## src/rtl/mano_pkg.sv

```systemverilog
// ---------------------------------------------------------------------------
// mano_pkg
// Shared constants and types for the Mano basic computer address-register
// slice.
//   D_AND..D_RR : bit positions in the one-hot opcode decode D[7:0]
//   T0..T7      : bit positions in the one-hot timing vector T
//   ar_state_t  : AR indirection FSM states
//                 (the FSM exists only when AR_INDIRECT_CHAIN_EN is defined)
// ---------------------------------------------------------------------------
package mano_pkg;

    localparam int unsigned D_AND = 0;
    localparam int unsigned D_ADD = 1;
    localparam int unsigned D_LDA = 2;
    localparam int unsigned D_STA = 3;
    localparam int unsigned D_BUN = 4;
    localparam int unsigned D_BSA = 5;
    localparam int unsigned D_ISZ = 6;
    localparam int unsigned D_RR  = 7;

    localparam int unsigned T0 = 0;
    localparam int unsigned T1 = 1;
    localparam int unsigned T2 = 2;
    localparam int unsigned T3 = 3;
    localparam int unsigned T4 = 4;
    localparam int unsigned T5 = 5;
    localparam int unsigned T6 = 6;
    localparam int unsigned T7 = 7;

    typedef enum logic {
        IDLE,
        IND
    } ar_state_t;

endpackage

```

## src/rtl/mano_ar_ctrl.sv

```systemverilog
// ---------------------------------------------------------------------------
// mano_ar_ctrl
// Pure combinational decode of the AR control strobes.
//   T   in  NT  one-hot timing vector
//   D   in  8   one-hot opcode decode
//   I   in  1   indirect bit of the current instruction
//   R   in  1   interrupt-cycle flag
//   ld  out 1   R'T0 | R'T2 | D7'IT3
//   clr out 1   RT0
//   inc out 1   D5T4
// A non-one-hot T decodes literally; the register applies the priority.
// ---------------------------------------------------------------------------
module mano_ar_ctrl
    import mano_pkg::*;
#(
    parameter int NT = 8
) (
    input  logic [NT-1:0] T,
    input  logic [7:0]    D,
    input  logic          I,
    input  logic          R,
    output logic          ld,
    output logic          clr,
    output logic          inc
);

    logic unused_bits;

    always_comb begin
        ld  = (~R & T[T0]) | (~R & T[T2]) | (~D[D_RR] & I & T[T3]);
        clr = R & T[T0];
        inc = D[D_BSA] & T[T4];
    end

    // Only a few bits of D and T take part in the AR decode.
    assign unused_bits = ^{D, T};

endmodule

```

## src/rtl/mano_ar_unit.sv

```systemverilog
// ---------------------------------------------------------------------------
// mano_ar_unit
// Address register (AR) of the Mano basic computer with its own control
// decode and optional multi-level indirection.
//   clk     in  1   rising-edge clock
//   rst     in  1   asynchronous, active-high reset
//   T       in  NT  one-hot timing vector
//   D       in  8   one-hot opcode decode
//   I       in  1   indirect bit of the current instruction
//   R       in  1   interrupt-cycle flag
//   bus_in  in  BW  common bus; bus_in[BW-1] is the indirect flag of a word
//   ar_q    out AW  AR contents (memory address)
//   ld      out 1   load strobe (combinational)
//   clr     out 1   clear strobe (combinational)
//   inc     out 1   increment strobe (combinational)
//   sc_hold out 1   freeze the sequence counter during chained indirection
//   ind_err out 1   sticky: indirection depth exceeded
// Configuration macro: AR_INDIRECT_CHAIN_EN
//   defined   : chained indirection up to MAX_IND loads via the IND state
//   undefined : single-level indirection; sc_hold and ind_err tied to 0
// ---------------------------------------------------------------------------
module mano_ar_unit
    import mano_pkg::*;
#(
    parameter int AW      = 12,
    parameter int BW      = 16,
    parameter int NT      = 8,
    parameter int MAX_IND = 4
) (
    input  logic          clk,
    input  logic          rst,
    input  logic [NT-1:0] T,
    input  logic [7:0]    D,
    input  logic          I,
    input  logic          R,
    input  logic [BW-1:0] bus_in,
    output logic [AW-1:0] ar_q,
    output logic          ld,
    output logic          clr,
    output logic          inc,
    output logic          sc_hold,
    output logic          ind_err
);

    generate
        if (MAX_IND < 1) begin : g_bad_max_ind
            $error("mano_ar_unit: MAX_IND must be at least 1");
        end
    endgenerate

    logic          in_ind;
    logic          ind_fetch;
    logic          ind_flag;
    logic          do_clr;
    logic          do_load;
    logic [AW-1:0] bus_word;
    logic          unused_bits;

    mano_ar_ctrl #(
        .NT (NT)
    ) u_ctrl (
        .T   (T),
        .D   (D),
        .I   (I),
        .R   (R),
        .ld  (ld),
        .clr (clr),
        .inc (inc)
    );

    assign ind_fetch = ~D[D_RR] & I & T[T3];
    assign ind_flag  = bus_in[BW-1];
    assign bus_word  = bus_in[AW-1:0];

    // Inside a chain every cycle reloads AR from the bus, and an interrupt
    // aborts the chain with AR cleared.
    assign do_clr  = clr | (in_ind & R);
    assign do_load = ld | in_ind;

    always_ff @(posedge clk or posedge rst) begin
        if (rst) begin
            ar_q <= '0;
        end else if (do_clr) begin
            ar_q <= '0;
        end else if (do_load) begin
            ar_q <= bus_word;
        end else if (inc) begin
            ar_q <= ar_q + AW'(1);
        end
    end

`ifdef AR_INDIRECT_CHAIN_EN
    localparam int DW = $clog2(MAX_IND + 1);

    ar_state_t     state;
    logic [DW-1:0] depth;
    logic [DW-1:0] depth_inc;
    logic          err_q;

    assign in_ind    = (state == IND);
    assign depth_inc = depth + DW'(1);

    // depth counts indirect loads of the current chain, including the load
    // that started it; the chain only begins if that load actually happened.
    always_ff @(posedge clk or posedge rst) begin
        if (rst) begin
            state <= IDLE;
            depth <= '0;
            err_q <= 1'b0;
        end else begin
            case (state)
                IDLE: begin
                    if (!clr && ind_fetch && ind_flag) begin
                        if (MAX_IND <= 1) begin
                            err_q <= 1'b1;
                        end else begin
                            state <= IND;
                            depth <= DW'(1);
                        end
                    end
                end
                IND: begin
                    if (R || !ind_flag) begin
                        state <= IDLE;
                        depth <= '0;
                    end else if (depth_inc == DW'(MAX_IND)) begin
                        state <= IDLE;
                        depth <= '0;
                        err_q <= 1'b1;
                    end else begin
                        depth <= depth_inc;
                    end
                end
                default: begin
                    state <= IDLE;
                    depth <= '0;
                end
            endcase
        end
    end

    assign sc_hold = in_ind;
    assign ind_err = err_q;
`else
    assign in_ind  = 1'b0;
    assign sc_hold = 1'b0;
    assign ind_err = 1'b0;
`endif

    // Upper bus bits and most decode lines are not needed by this slice.
    assign unused_bits = ^{bus_in[BW-1:AW], D, T, ind_fetch, ind_flag};

endmodule

```

## config.mk

```make
export PLATFORM = ihp-sg13g2
export DESIGN_NAME = mano_ar_unit
export DESIGN_NICKNAME = d
export VERILOG_FILES = /design/src/rtl/mano_pkg.sv /design/src/rtl/mano_ar_ctrl.sv /design/src/rtl/mano_ar_unit.sv
export SDC_FILE = /design/constraint.sdc
export NUM_CORES = 1
export LEC_CHECK = 0
export ABC_AREA = 1
export BUFFER_PORTS_ARGS = -buffer_cell sg13g2_buf_4
export CAP_MARGIN = 20
export CORE_AREA = 24 24 87 90
export DETAILED_ROUTE_END_ITERATION = 10
export DIE_AREA = 0 0 111 114
export HOLD_SLACK_MARGIN = 0.03
export PLACE_DENSITY = 0.76
export SETUP_SLACK_MARGIN = 0.1
export SLEW_MARGIN = 20
export SYNTH_ARGS = -nofsm -noshare
export SYNTH_HDL_FRONTEND = slang
export SYNTH_HIERARCHICAL = 1
export SYNTH_SLANG_ARGS = --single-unit
export TNS_END_PERCENT = 50
```

## constraint.sdc

```tcl
create_clock -name clk -period 1.25 [get_ports clk]
set_clock_uncertainty 0.2 [all_clocks]
set_input_delay 0.125 -clock clk [delete_from_list [all_inputs] [get_ports clk]]
set_output_delay 0.125 -clock clk [all_outputs]
set_load 0.005 [all_outputs]
```

==> results of run 1 <==
-- through the flow --
stage | instance area (sq um) | hold WS (ps) | std cells
2_1_floorplan | 1540 | 67.3 | 127
3_3_place_gp | 2190 | 111 | 181
3_5_place_dp | 2190 | 112 | 181
4_1_cts | 2440 | 52.8 | 197
5_1_grt | 2440 | 56.3 | 197
6_report | 2440 | 52.4 | 197
-- cell usage after synthesis (all sizes together) --
| cell type | count |
|---|---|
| and2 | 1 |
| nor3 | 2 |
| buf | 5 |
| nand4 | 2 |
| nor4 | 1 |
| nand2b | 10 |
| tielo | 1 |
| nor2 | 14 |
| a21oi | 2 |
| inv | 26 |
| nand3 | 13 |
| nand2 | 17 |
| o21ai | 19 |
| dfrbpq | 12 |
| a22oi | 1 |
-- critical path: stages (launching register included) --
cell and delay (ps):
sg13g2_dfrbpq_2 210, sg13g2_nand2_2 60, sg13g2_nor3_2 90, sg13g2_nand4_1 120
sg13g2_buf_4 120, sg13g2_nor3_2 130, sg13g2_nand2_1 80, sg13g2_nand2_1 50
sg13g2_nand3_1 70, sg13g2_nand2b_1 50, sg13g2_o21ai_1 40
-- layout make-up --
cell class | instances | area (sq um)
Fill cell | 189 | 1370
Timing Repair Buffer | 71 | 900
Multi-Input combinational cell | 82 | 731
Sequential cell | 12 | 595
Inverter | 26 | 161
Clock buffer | 4 | 34.5
Tie cell | 2 | 14.5
-- layer usage --
| metal | share of wire | routed length, um |
|---|---|---|
| Metal2 | 0.51 | 2080 |
| Metal4 | 0.015 | 62 |
| Metal3 | 0.47 | 1900 |
| Metal5 | 0 | 0 |
-- cells by family after synthesis --
kind of cell / Yosys count / synth area share
simple gates: 60 / 0.340
buf+inv: 31 / 0.138
compound gates: 22 / 0.132
flops: 12 / 0.385
other cells: 1 / 0.00476
-- worst max path at each step --
stage                     depth (start not counted)  slack [ps]              endpoint
after floorplan                                   9         -40  ar_q[11]$_DFFE_PP0P_
after global placement                           10         -50  ar_q[11]$_DFFE_PP0P_
after detailed placement                         10         -50  ar_q[11]$_DFFE_PP0P_
after CTS                                        10         -80  ar_q[10]$_DFFE_PP0P_
after global routing                             10        -180  ar_q[11]$_DFFE_PP0P_
final                                            10         -80  ar_q[10]$_DFFE_PP0P_
-- power breakdown --
part / switching (mW) / internal (mW)
combinational: 0.153 / 0.191
clock: 0.0763 / 0.0570
sequential: 0.0306 / 0.600
-- timing repair --
item | in CTS | in global routing
setup endpoints to repair | 7 | 7
pin swaps | 2 | 3
hold buffers | 12 | 0
gates resized for setup | 2 | 0
endpoints found under the hold margin | 12 | 0
==> out/summary.txt, run 1 <==
post-detailed-routing wire length: 4.04 mm
Die ar.: 12700 sq um
Global Route Metal4 Usage: 0
post-route total power: 1.11 mW
final worst-path cycle share: 1.06
number of distinct library cells after synthesis: 19
die width: 111 um
count of mapped cells out of synthesis: 126
# IOs: 53
max FFs per register: 12
Nets: 234
worst setup path category: reg -> reg
count of final setup violators: 5
buffer count from post-CTS setup fixing: 0
pins over their fanout limit: 0
number of diodes added for antenna fixing: 0
height of the die: 114 um
global-route congestion overflow total: 0
logic depth of the worst register-to-register path: 10
Root Buffer: sg13g2_buf_2
clk buf depth: 2
core footprint: 3800 sq um
clk slew on worst S/H paths: 70 ps
GPL Wtd Cong: 0.574
post-synth top area share: 0.385
H-Tree Level Count: 1
Post-Syn Area: 1530 sq um
Num CTS Buffers: 3
final hold vios: 0
kind of start point of the critical path: register
antenna violation net count after detailed routing: 0
peak clock frequency supported by timing: 752 MHz
type of the tightest min-delay check: in -> async
worst slew margin relative to its limit: 0.930
post-layout utilization of the core: 0.641
max-slew violation count: 0
global routing usage on Metal2: 0.117
vias in the first global route: 1042
Total Routing Usage GR: 0.0468
fraction of Metal3 tracks used by global routing: 0.0756
aggregate negative setup slack: -283 ps
vias: 953
P&R area growth vs syn: 59.7%
worst-skew pair later-pin latency: 160 ps
worst reg2reg startpoint: ar_q[1]$_DFFE_PP0P_
slew at the pin closest to its max-slew limit: 176 ps
mean instance size in the synthesized netlist: 12.1 sq um
Detailed Place HPWL: 3.23 mm
well tap count: 0
worst supply voltage drop on vdd: 0.00252 V
clock tree from TritonCTS: built
count of max-cap constraint violations: 0
destination of the worst register-to-register timing path: ar_q[10]$_DFFE_PP0P_
unrepaired setup endpoints after global routing: yes
largest net degree at the start of global routing: 9
Critical Path RT: 1100 ps
number of remaining DRC errors: 0
leakage power: 107 nW
warning count from the yosys run: 4
commonest cells after routing, fill and taps aside: 37 x sg13g2_buf_4, 21 x sg13g2_inv_1, 19 x sg13g2_o21ai_1, 19 x sg13g2_buf_1
starting density of the core: 0.401
Iteration-0 DRC Markers: 76
maximum fanout along the worst path: 5
proportion of layout cells with a drive suffix above 1: 0.299
sequential cell area fraction in the yosys report: 0.385
clock sink total: 12
highest-utilization routing layer at the global route stage: Metal2
Worst Setup End Kind: register
cells taking the most area after synthesis: sg13g2_dfrbpq_1 39%, sg13g2_o21ai_1 11%, sg13g2_inv_1 7.8%
launch point of the critical path: ar_q[1]$_DFFE_PP0P_
cell area power density: 455 nW/um^2
detailed-routing iteration count for the pre-antenna-repair pass: 4
post-route setup slack: -79.6 ps
FF+latch count, synth: 12
Worst Setup Slack post-DPL: -53.8 ps
failing checks: negative setup slack
number of core rows: 16
wire length of the first global-routing pass: 6.52 mm
registers with the most flip-flops: ar_q x12
Arr. time, crit path: 1180 ps
count of input and output buffers: 36
cell type contributing the most total cell area after synthesis: sg13g2_dfrbpq_1
outcome: finished, violations left
Final Critical Period: 1330 ps
Biggest register: ar_q
WL per Instance: 20.5 um
detailed-route vias per instance: 4.84
number of antenna violations at the first check in global routing: 0
register-to-register path setup slack: -80 ps
leading cell type in the layout, fill and taps excluded: sg13g2_buf_4
No activity file was read; power rests on OpenSTA's default activity.
==> run 2, diff against run 1 <==
--- a/config.mk
+++ b/config.mk
@@ -6,7 +6,7 @@
 export NUM_CORES = 1
 export LEC_CHECK = 0
 export ABC_AREA = 1
-export BUFFER_PORTS_ARGS = -buffer_cell sg13g2_buf_4
+export BUFFER_PORTS_ARGS = -buffer_cell sg13g2_buf_2
 export CAP_MARGIN = 20
 export CORE_AREA = 24 24 87 90
 export DETAILED_ROUTE_END_ITERATION = 10
==> run 2 against run 1 <==
The flow still finishes with violations (negative setup slack). Routed wire length increased by 6.5%. Die area unchanged. Worst setup slack got worse by 19 ps. Largest cell class is now multi-input combinational cells. Critical path type unchanged. Non-clock buffer count increased by 1. Global-route usage increased by 0.21 points. Maximum frequency decreased by 1.4%. Clock-buffer cell count unchanged. Critical path depth unchanged. Register-to-register slack got worse by 20 ps.
==> out/summary.txt, run 2 (synthesis gave the netlist of run 1 again) <==
outcome: finished, violations left
failing checks: negative setup slack
cell area power density: 475 nW/um^2
Nets: 235
commonest cells after routing, fill and taps aside: 44 x sg13g2_buf_2, 21 x sg13g2_inv_1, 20 x sg13g2_buf_1
largest net degree at the start of global routing: 9
vias: 990
starting density of the core: 0.401
post-layout utilization of the core: 0.594
post-route total power: 1.07 mW
count of final setup violators: 6
count of input and output buffers: 36
type of the tightest min-delay check: in -> async
Detail Route Metal3 WL: 1.95 mm
final worst-path cycle share: 1.08
worst setup path category: reg -> reg
proportion of layout cells with a drive suffix above 1: 0.318
detailed-routing iteration count for the pre-antenna-repair pass: 4
leading cell type in the layout, fill and taps excluded: sg13g2_buf_2
H-Tree Level Count: 1
Total Routing Usage GR: 0.0489
registers with the most flip-flops: ar_q x12
Final Critical Period: 1350 ps
leakage power: 108 nW
height of the die: 114 um
placed standard-cell area: 1990 sq um
P&R area growth vs syn: 47.9%
number of remaining DRC errors: 0
wire length of the first global-routing pass: 6.79 mm
peak clock frequency supported by timing: 742 MHz
maximum fanout along the worst path: 5
number of diodes added for antenna fixing: 0
kind of start point of the critical path: register
vias in the first global route: 1032
Num CTS Buffers: 3
Detailed Place HPWL: 3.42 mm
max-slew violation count: 0
pins over their fanout limit: 0
number of antenna violations at the first check in global routing: 0
Worst Setup End Kind: register
slew at the pin closest to its max-slew limit: 218 ps
core footprint: 3800 sq um
worst slew margin relative to its limit: 0.913
worst supply voltage drop on vdd: 0.00364 V
number of core rows: 16
WL per Instance: 21.7 um
logic depth of the worst register-to-register path: 10
Metal4 WL: 122 um
well tap count: 0
unrepaired setup endpoints after global routing: yes
Root Buffer: sg13g2_buf_2
Iteration-0 DRC Markers: 75
count of max-cap constraint violations: 0
# IOs: 53
max FFs per register: 12
final hold vios: 0
Die ar.: 12700 sq um
die width: 111 um
Critical Path RT: 1120 ps
Filler Cells Inserted: 225
antenna violation net count after detailed routing: 0
global-route congestion overflow total: 0
aggregate negative setup slack: -413 ps
clk slew on worst S/H paths: 70 ps
clock sink total: 12
wire length on Metal2: 2.23 mm
post-layout instance area: 2260 sq um
post-route setup slack: -98.6 ps
worst-skew pair later-pin latency: 170 ps
GPL Wtd Cong: 0.579
clk buf depth: 2
Arr. time, crit path: 1210 ps
post-detailed-routing wire length: 4.30 mm
Biggest register: ar_q
clock tree from TritonCTS: built
detailed-route vias per instance: 5.00
==> run 2: changes by cell type in the layout (fill, tap and decap cells not counted), sizes merged <==
cell	before	now
buf	63	64
==> run 2: repair_timing <==
| action | 4_1_cts | 5_1_grt |
|---|---|---|
| setup endpoints to repair | 7 | 11 |
| pin swaps | 1 | 3 |
| hold buffers | 12 | 0 |
| gates resized for setup | 2 | 5 |
| setup buffers | 1 | 0 |
| hold endpoints to repair | 12 | 0 |
==> run 2: critical path: stages (launching register included) <==
cell and delay [ps]:
sg13g2_dfrbpq_2 210, sg13g2_nand2_2 60, sg13g2_nor3_2 90, sg13g2_nand4_1 120
sg13g2_buf_2 120, sg13g2_nor3_2 140, sg13g2_nand3_1 100, sg13g2_nand2_1 50
sg13g2_nand3_1 80, sg13g2_nand2_1 50, sg13g2_nand2_1 40
==> run 2: per-layer routing <==
layer / GRT usage / vias to the layer above / share of wire
Metal1: - / 547 / -
Metal2: 0.125 / 423 / 0.52
Metal3: 0.0767 / 20 / 0.45
Metal4: 0 / 0 / 0.028
Metal5: 0 / - / 0
==> run 2: final cells by class <==
cell class,instances,area [sq um],area share
Inverter,26,161,0.0715
Sequential cell,12,595,0.264
Clock buffer,4,34.5,0.0153
Timing Repair Buffer,72,706,0.313
Tie cell,2,14.5,0.00643
Multi-Input combinational cell,82,746,0.330
==> run 2: final timing paths <==
kind                                       from  slack, ps                    to
min reg2reg                ar_q[11]$_DFFE_PP0P_        140  ar_q[11]$_DFFE_PP0P_
max                         ar_q[0]$_DFFE_PP0P_       -100  ar_q[11]$_DFFE_PP0P_
min                                         rst        140   ar_q[7]$_DFFE_PP0P_
max reg2reg                 ar_q[0]$_DFFE_PP0P_       -100  ar_q[11]$_DFFE_PP0P_
max in group asynchronous                   rst        550  ar_q[11]$_DFFE_PP0P_
min in group clk           ar_q[11]$_DFFE_PP0P_        140  ar_q[11]$_DFFE_PP0P_
==> run 2: power by group <==
group	total [mW]	internal, mW	switching [mW]
Combinational	0.303	0.149	0.154
Sequential	0.634	0.600	0.0335
Clock	0.136	0.0570	0.0786
==> run 2: stage by stage <==
stage	hold slack, ps	worst slack, ps	std cells
detailed placement	117	-63.2	181
global route	138	-206	198
floorplan	67.3	-43.9	127
finish	138	-98.6	198
CTS	134	-83.6	198
global placement	111	-35.8	181
==> run 3, diff against run 2 <==
--- a/config.mk
+++ b/config.mk
@@ -8,9 +8,10 @@
 export ABC_AREA = 1
 export BUFFER_PORTS_ARGS = -buffer_cell sg13g2_buf_2
 export CAP_MARGIN = 20
-export CORE_AREA = 24 24 87 90
+export CORE_AREA = 18 18 81 84
+export CTS_CLUSTER_SIZE = 5
 export DETAILED_ROUTE_END_ITERATION = 10
-export DIE_AREA = 0 0 111 114
+export DIE_AREA = 0 0 99 102
 export HOLD_SLACK_MARGIN = 0.03
 export PLACE_DENSITY = 0.76
 export SETUP_SLACK_MARGIN = 0.1
==> run 3 against run 2 <==
Critical path type unchanged. Maximum frequency increased by 0.65%. Worst setup slack improved by 8.8 ps. Critical endpoint unchanged. Via count increased by 4.3%. Register-to-register slack about the same. Largest power group unchanged. Design area decreased by 0.48%. Non-clock buffer count increased by 2. Combinational power about the same. The flow still finishes with violations (negative setup slack).
==> out/summary.txt, run 3 (synthesis gave the netlist of run 1 again) <==
post-placement cell count: 181
Total Routing Usage GR: 0.0581
count of input and output buffers: 36
count of final setup violators: 6
clk slew on worst S/H paths: 70 ps
registers with the most flip-flops: ar_q x12
switch share: 0.248
number of diodes added for antenna fixing: 0
number of core rows: 17
clock sink total: 12
Final Critical Period: 1340 ps
sequential share of power: 0.588
Finished Layout Cells: 200
Iteration-0 DRC Markers: 48
vias in the first global route: 1067
final worst-path cycle share: 1.07
peak clock frequency supported by timing: 746 MHz
largest net degree at the start of global routing: 9
clock network fraction of design power: 0.128
worst slew margin relative to its limit: 0.923
worst-skew pair later-pin latency: 170 ps
Filler Cells Inserted: 238
GPL Wtd Cong: 0.598
H-Tree Level Count: 1
number of antenna violations at the first check in global routing: 0
aggregate negative setup slack: -371 ps
starting density of the core: 0.381
outcome: finished, violations left
Arr. time, crit path: 1200 ps
final hold vios: 0
height of the die: 102 um
slew at the pin closest to its max-slew limit: 192 ps
post-route setup slack: -89.8 ps
kind of start point of the critical path: register
type of the tightest min-delay check: in -> reg
leading cell type in the layout, fill and taps excluded: sg13g2_buf_2
detailed-route vias per instance: 5.17
well tap count: 0
Num CTS Buffers: 3
max FFs per register: 12
die width: 99 um
clk buf depth: 2
detailed-routing iteration count for the pre-antenna-repair pass: 4
Detailed Place HPWL: 3.16 mm
part of the total power dissipated in combinational logic: 0.283
WL per Instance: 19.8 um
unrepaired setup endpoints after global routing: yes
Biggest register: ar_q
Worst Setup End Kind: register
antenna violation net count after detailed routing: 0
pins over their fanout limit: 0
cell area power density: 477 nW/um^2
max-slew violation count: 0
maximum fanout along the worst path: 5
leakage power: 124 nW
core footprint: 4010 sq um
post-route total power: 1.07 mW
# IOs: 53
number of remaining DRC errors: 0
Root Buffer: sg13g2_buf_2
post-detailed-routing wire length: 3.96 mm
worst supply voltage drop on vdd: 0.00446 V
failing checks: negative setup slack
proportion of layout cells with a drive suffix above 1: 0.295
commonest cells after routing, fill and taps aside: 43 x sg13g2_buf_2, 23 x sg13g2_buf_1, 20 x sg13g2_inv_1
global-route congestion overflow total: 0
Int Power: 805 uW
worst setup path category: reg -> reg
vias: 1033
P&R area growth vs syn: 47.2%
wire length of the first global-routing pass: 6.52 mm
count of max-cap constraint violations: 0
Die ar.: 10100 sq um
clock tree from TritonCTS: built
Psw: 265 uW
Critical Path RT: 1110 ps
Nets: 237
==> run 3: critical path: stages (launching register included) <==
cell and delay, ps:
sg13g2_dfrbpq_2 210, sg13g2_nand2_2 60, sg13g2_nor3_2 90, sg13g2_nand4_1 110, sg13g2_buf_4 110, sg13g2_nor3_2 140
sg13g2_nand3_1 120, sg13g2_nand2_1 40, sg13g2_nand3_1 70, sg13g2_nand2_1 50, sg13g2_nand2_1 40
==> run 3: cell type report <==
cell class	instances	area, sq um	share of cell area
multi-input cells	82	724	0.322
repair buffers	74	717	0.319
flip-flops and latches	12	593	0.264
inverters	26	163	0.0727
clock buffers	4	34.5	0.0153
tie cells	2	14.5	0.00646
==> run 3: stage by stage <==
| stage | cell area, sq um | util | hold slack, ps | worst slack [ps] |
|---|---|---|---|---|
| final | 2250 | 0.560 | 33.2 | -89.8 |
| after global routing | 2250 | 0.560 | 63.3 | -209 |
| after CTS | 2210 | 0.551 | 30.0 | -74.6 |
| after detailed placement | 2000 | 0.498 | 108 | -66.3 |
| after global placement | 2000 | 0.498 | 109 | -54.7 |
| after floorplan | 1540 | - | 67.3 | -43.9 |
==> run 3: timing repair <==
| item | CTS | global route |
|---|---|---|
| hold buffers | 10 | 1 |
| setup endpoints to repair | 7 | 9 |
| pin swaps | 3 | 5 |
| resized for setup | 0 | 3 |
| hold endpoints to repair | 10 | 1 |
| setup buffers | 2 | 2 |
==> run 3: power groups by stage <==
stage,Combinational (mW),Clock [mW],Sequential (mW)
finish,0.303,0.137,0.630
global route,0.342,0.160,0.634
CTS,0.296,0.143,0.629
detailed placement,0.273,0,0.639
global placement,0.264,0,0.636
floorplan,0.130,0,0.643
==> run 3: routing by layer <==
| metal | wire (um) | vias up | global-route usage | share of wire |
|---|---|---|---|---|
| Metal1 | - | 550 | - | - |
| Metal2 | 2210 | 458 | 0.149 | 0.56 |
| Metal3 | 1680 | 25 | 0.0881 | 0.42 |
| Metal4 | 78 | 0 | 0.00141 | 0.020 |
| Metal5 | 0 | - | 0 | 0 |
==> run 3: final timing paths <==
kind,from,to,slack (ps),depth (start not counted)
setup / recovery,ar_q[1]$_DFFE_PP0P_,ar_q[11]$_DFFE_PP0P_,-90,10
hold / removal,bus_in[6],ar_q[6]$_DFFE_PP0P_,30,4
hold reg to reg,ar_q[11]$_DFFE_PP0P_,ar_q[11]$_DFFE_PP0P_,130,2
max in group asynchronous,rst,ar_q[6]$_DFFE_PP0P_,590,3
setup reg to reg,ar_q[1]$_DFFE_PP0P_,ar_q[11]$_DFFE_PP0P_,-90,10
min in group asynchronous,rst,ar_q[1]$_DFFE_PP0P_,50,2
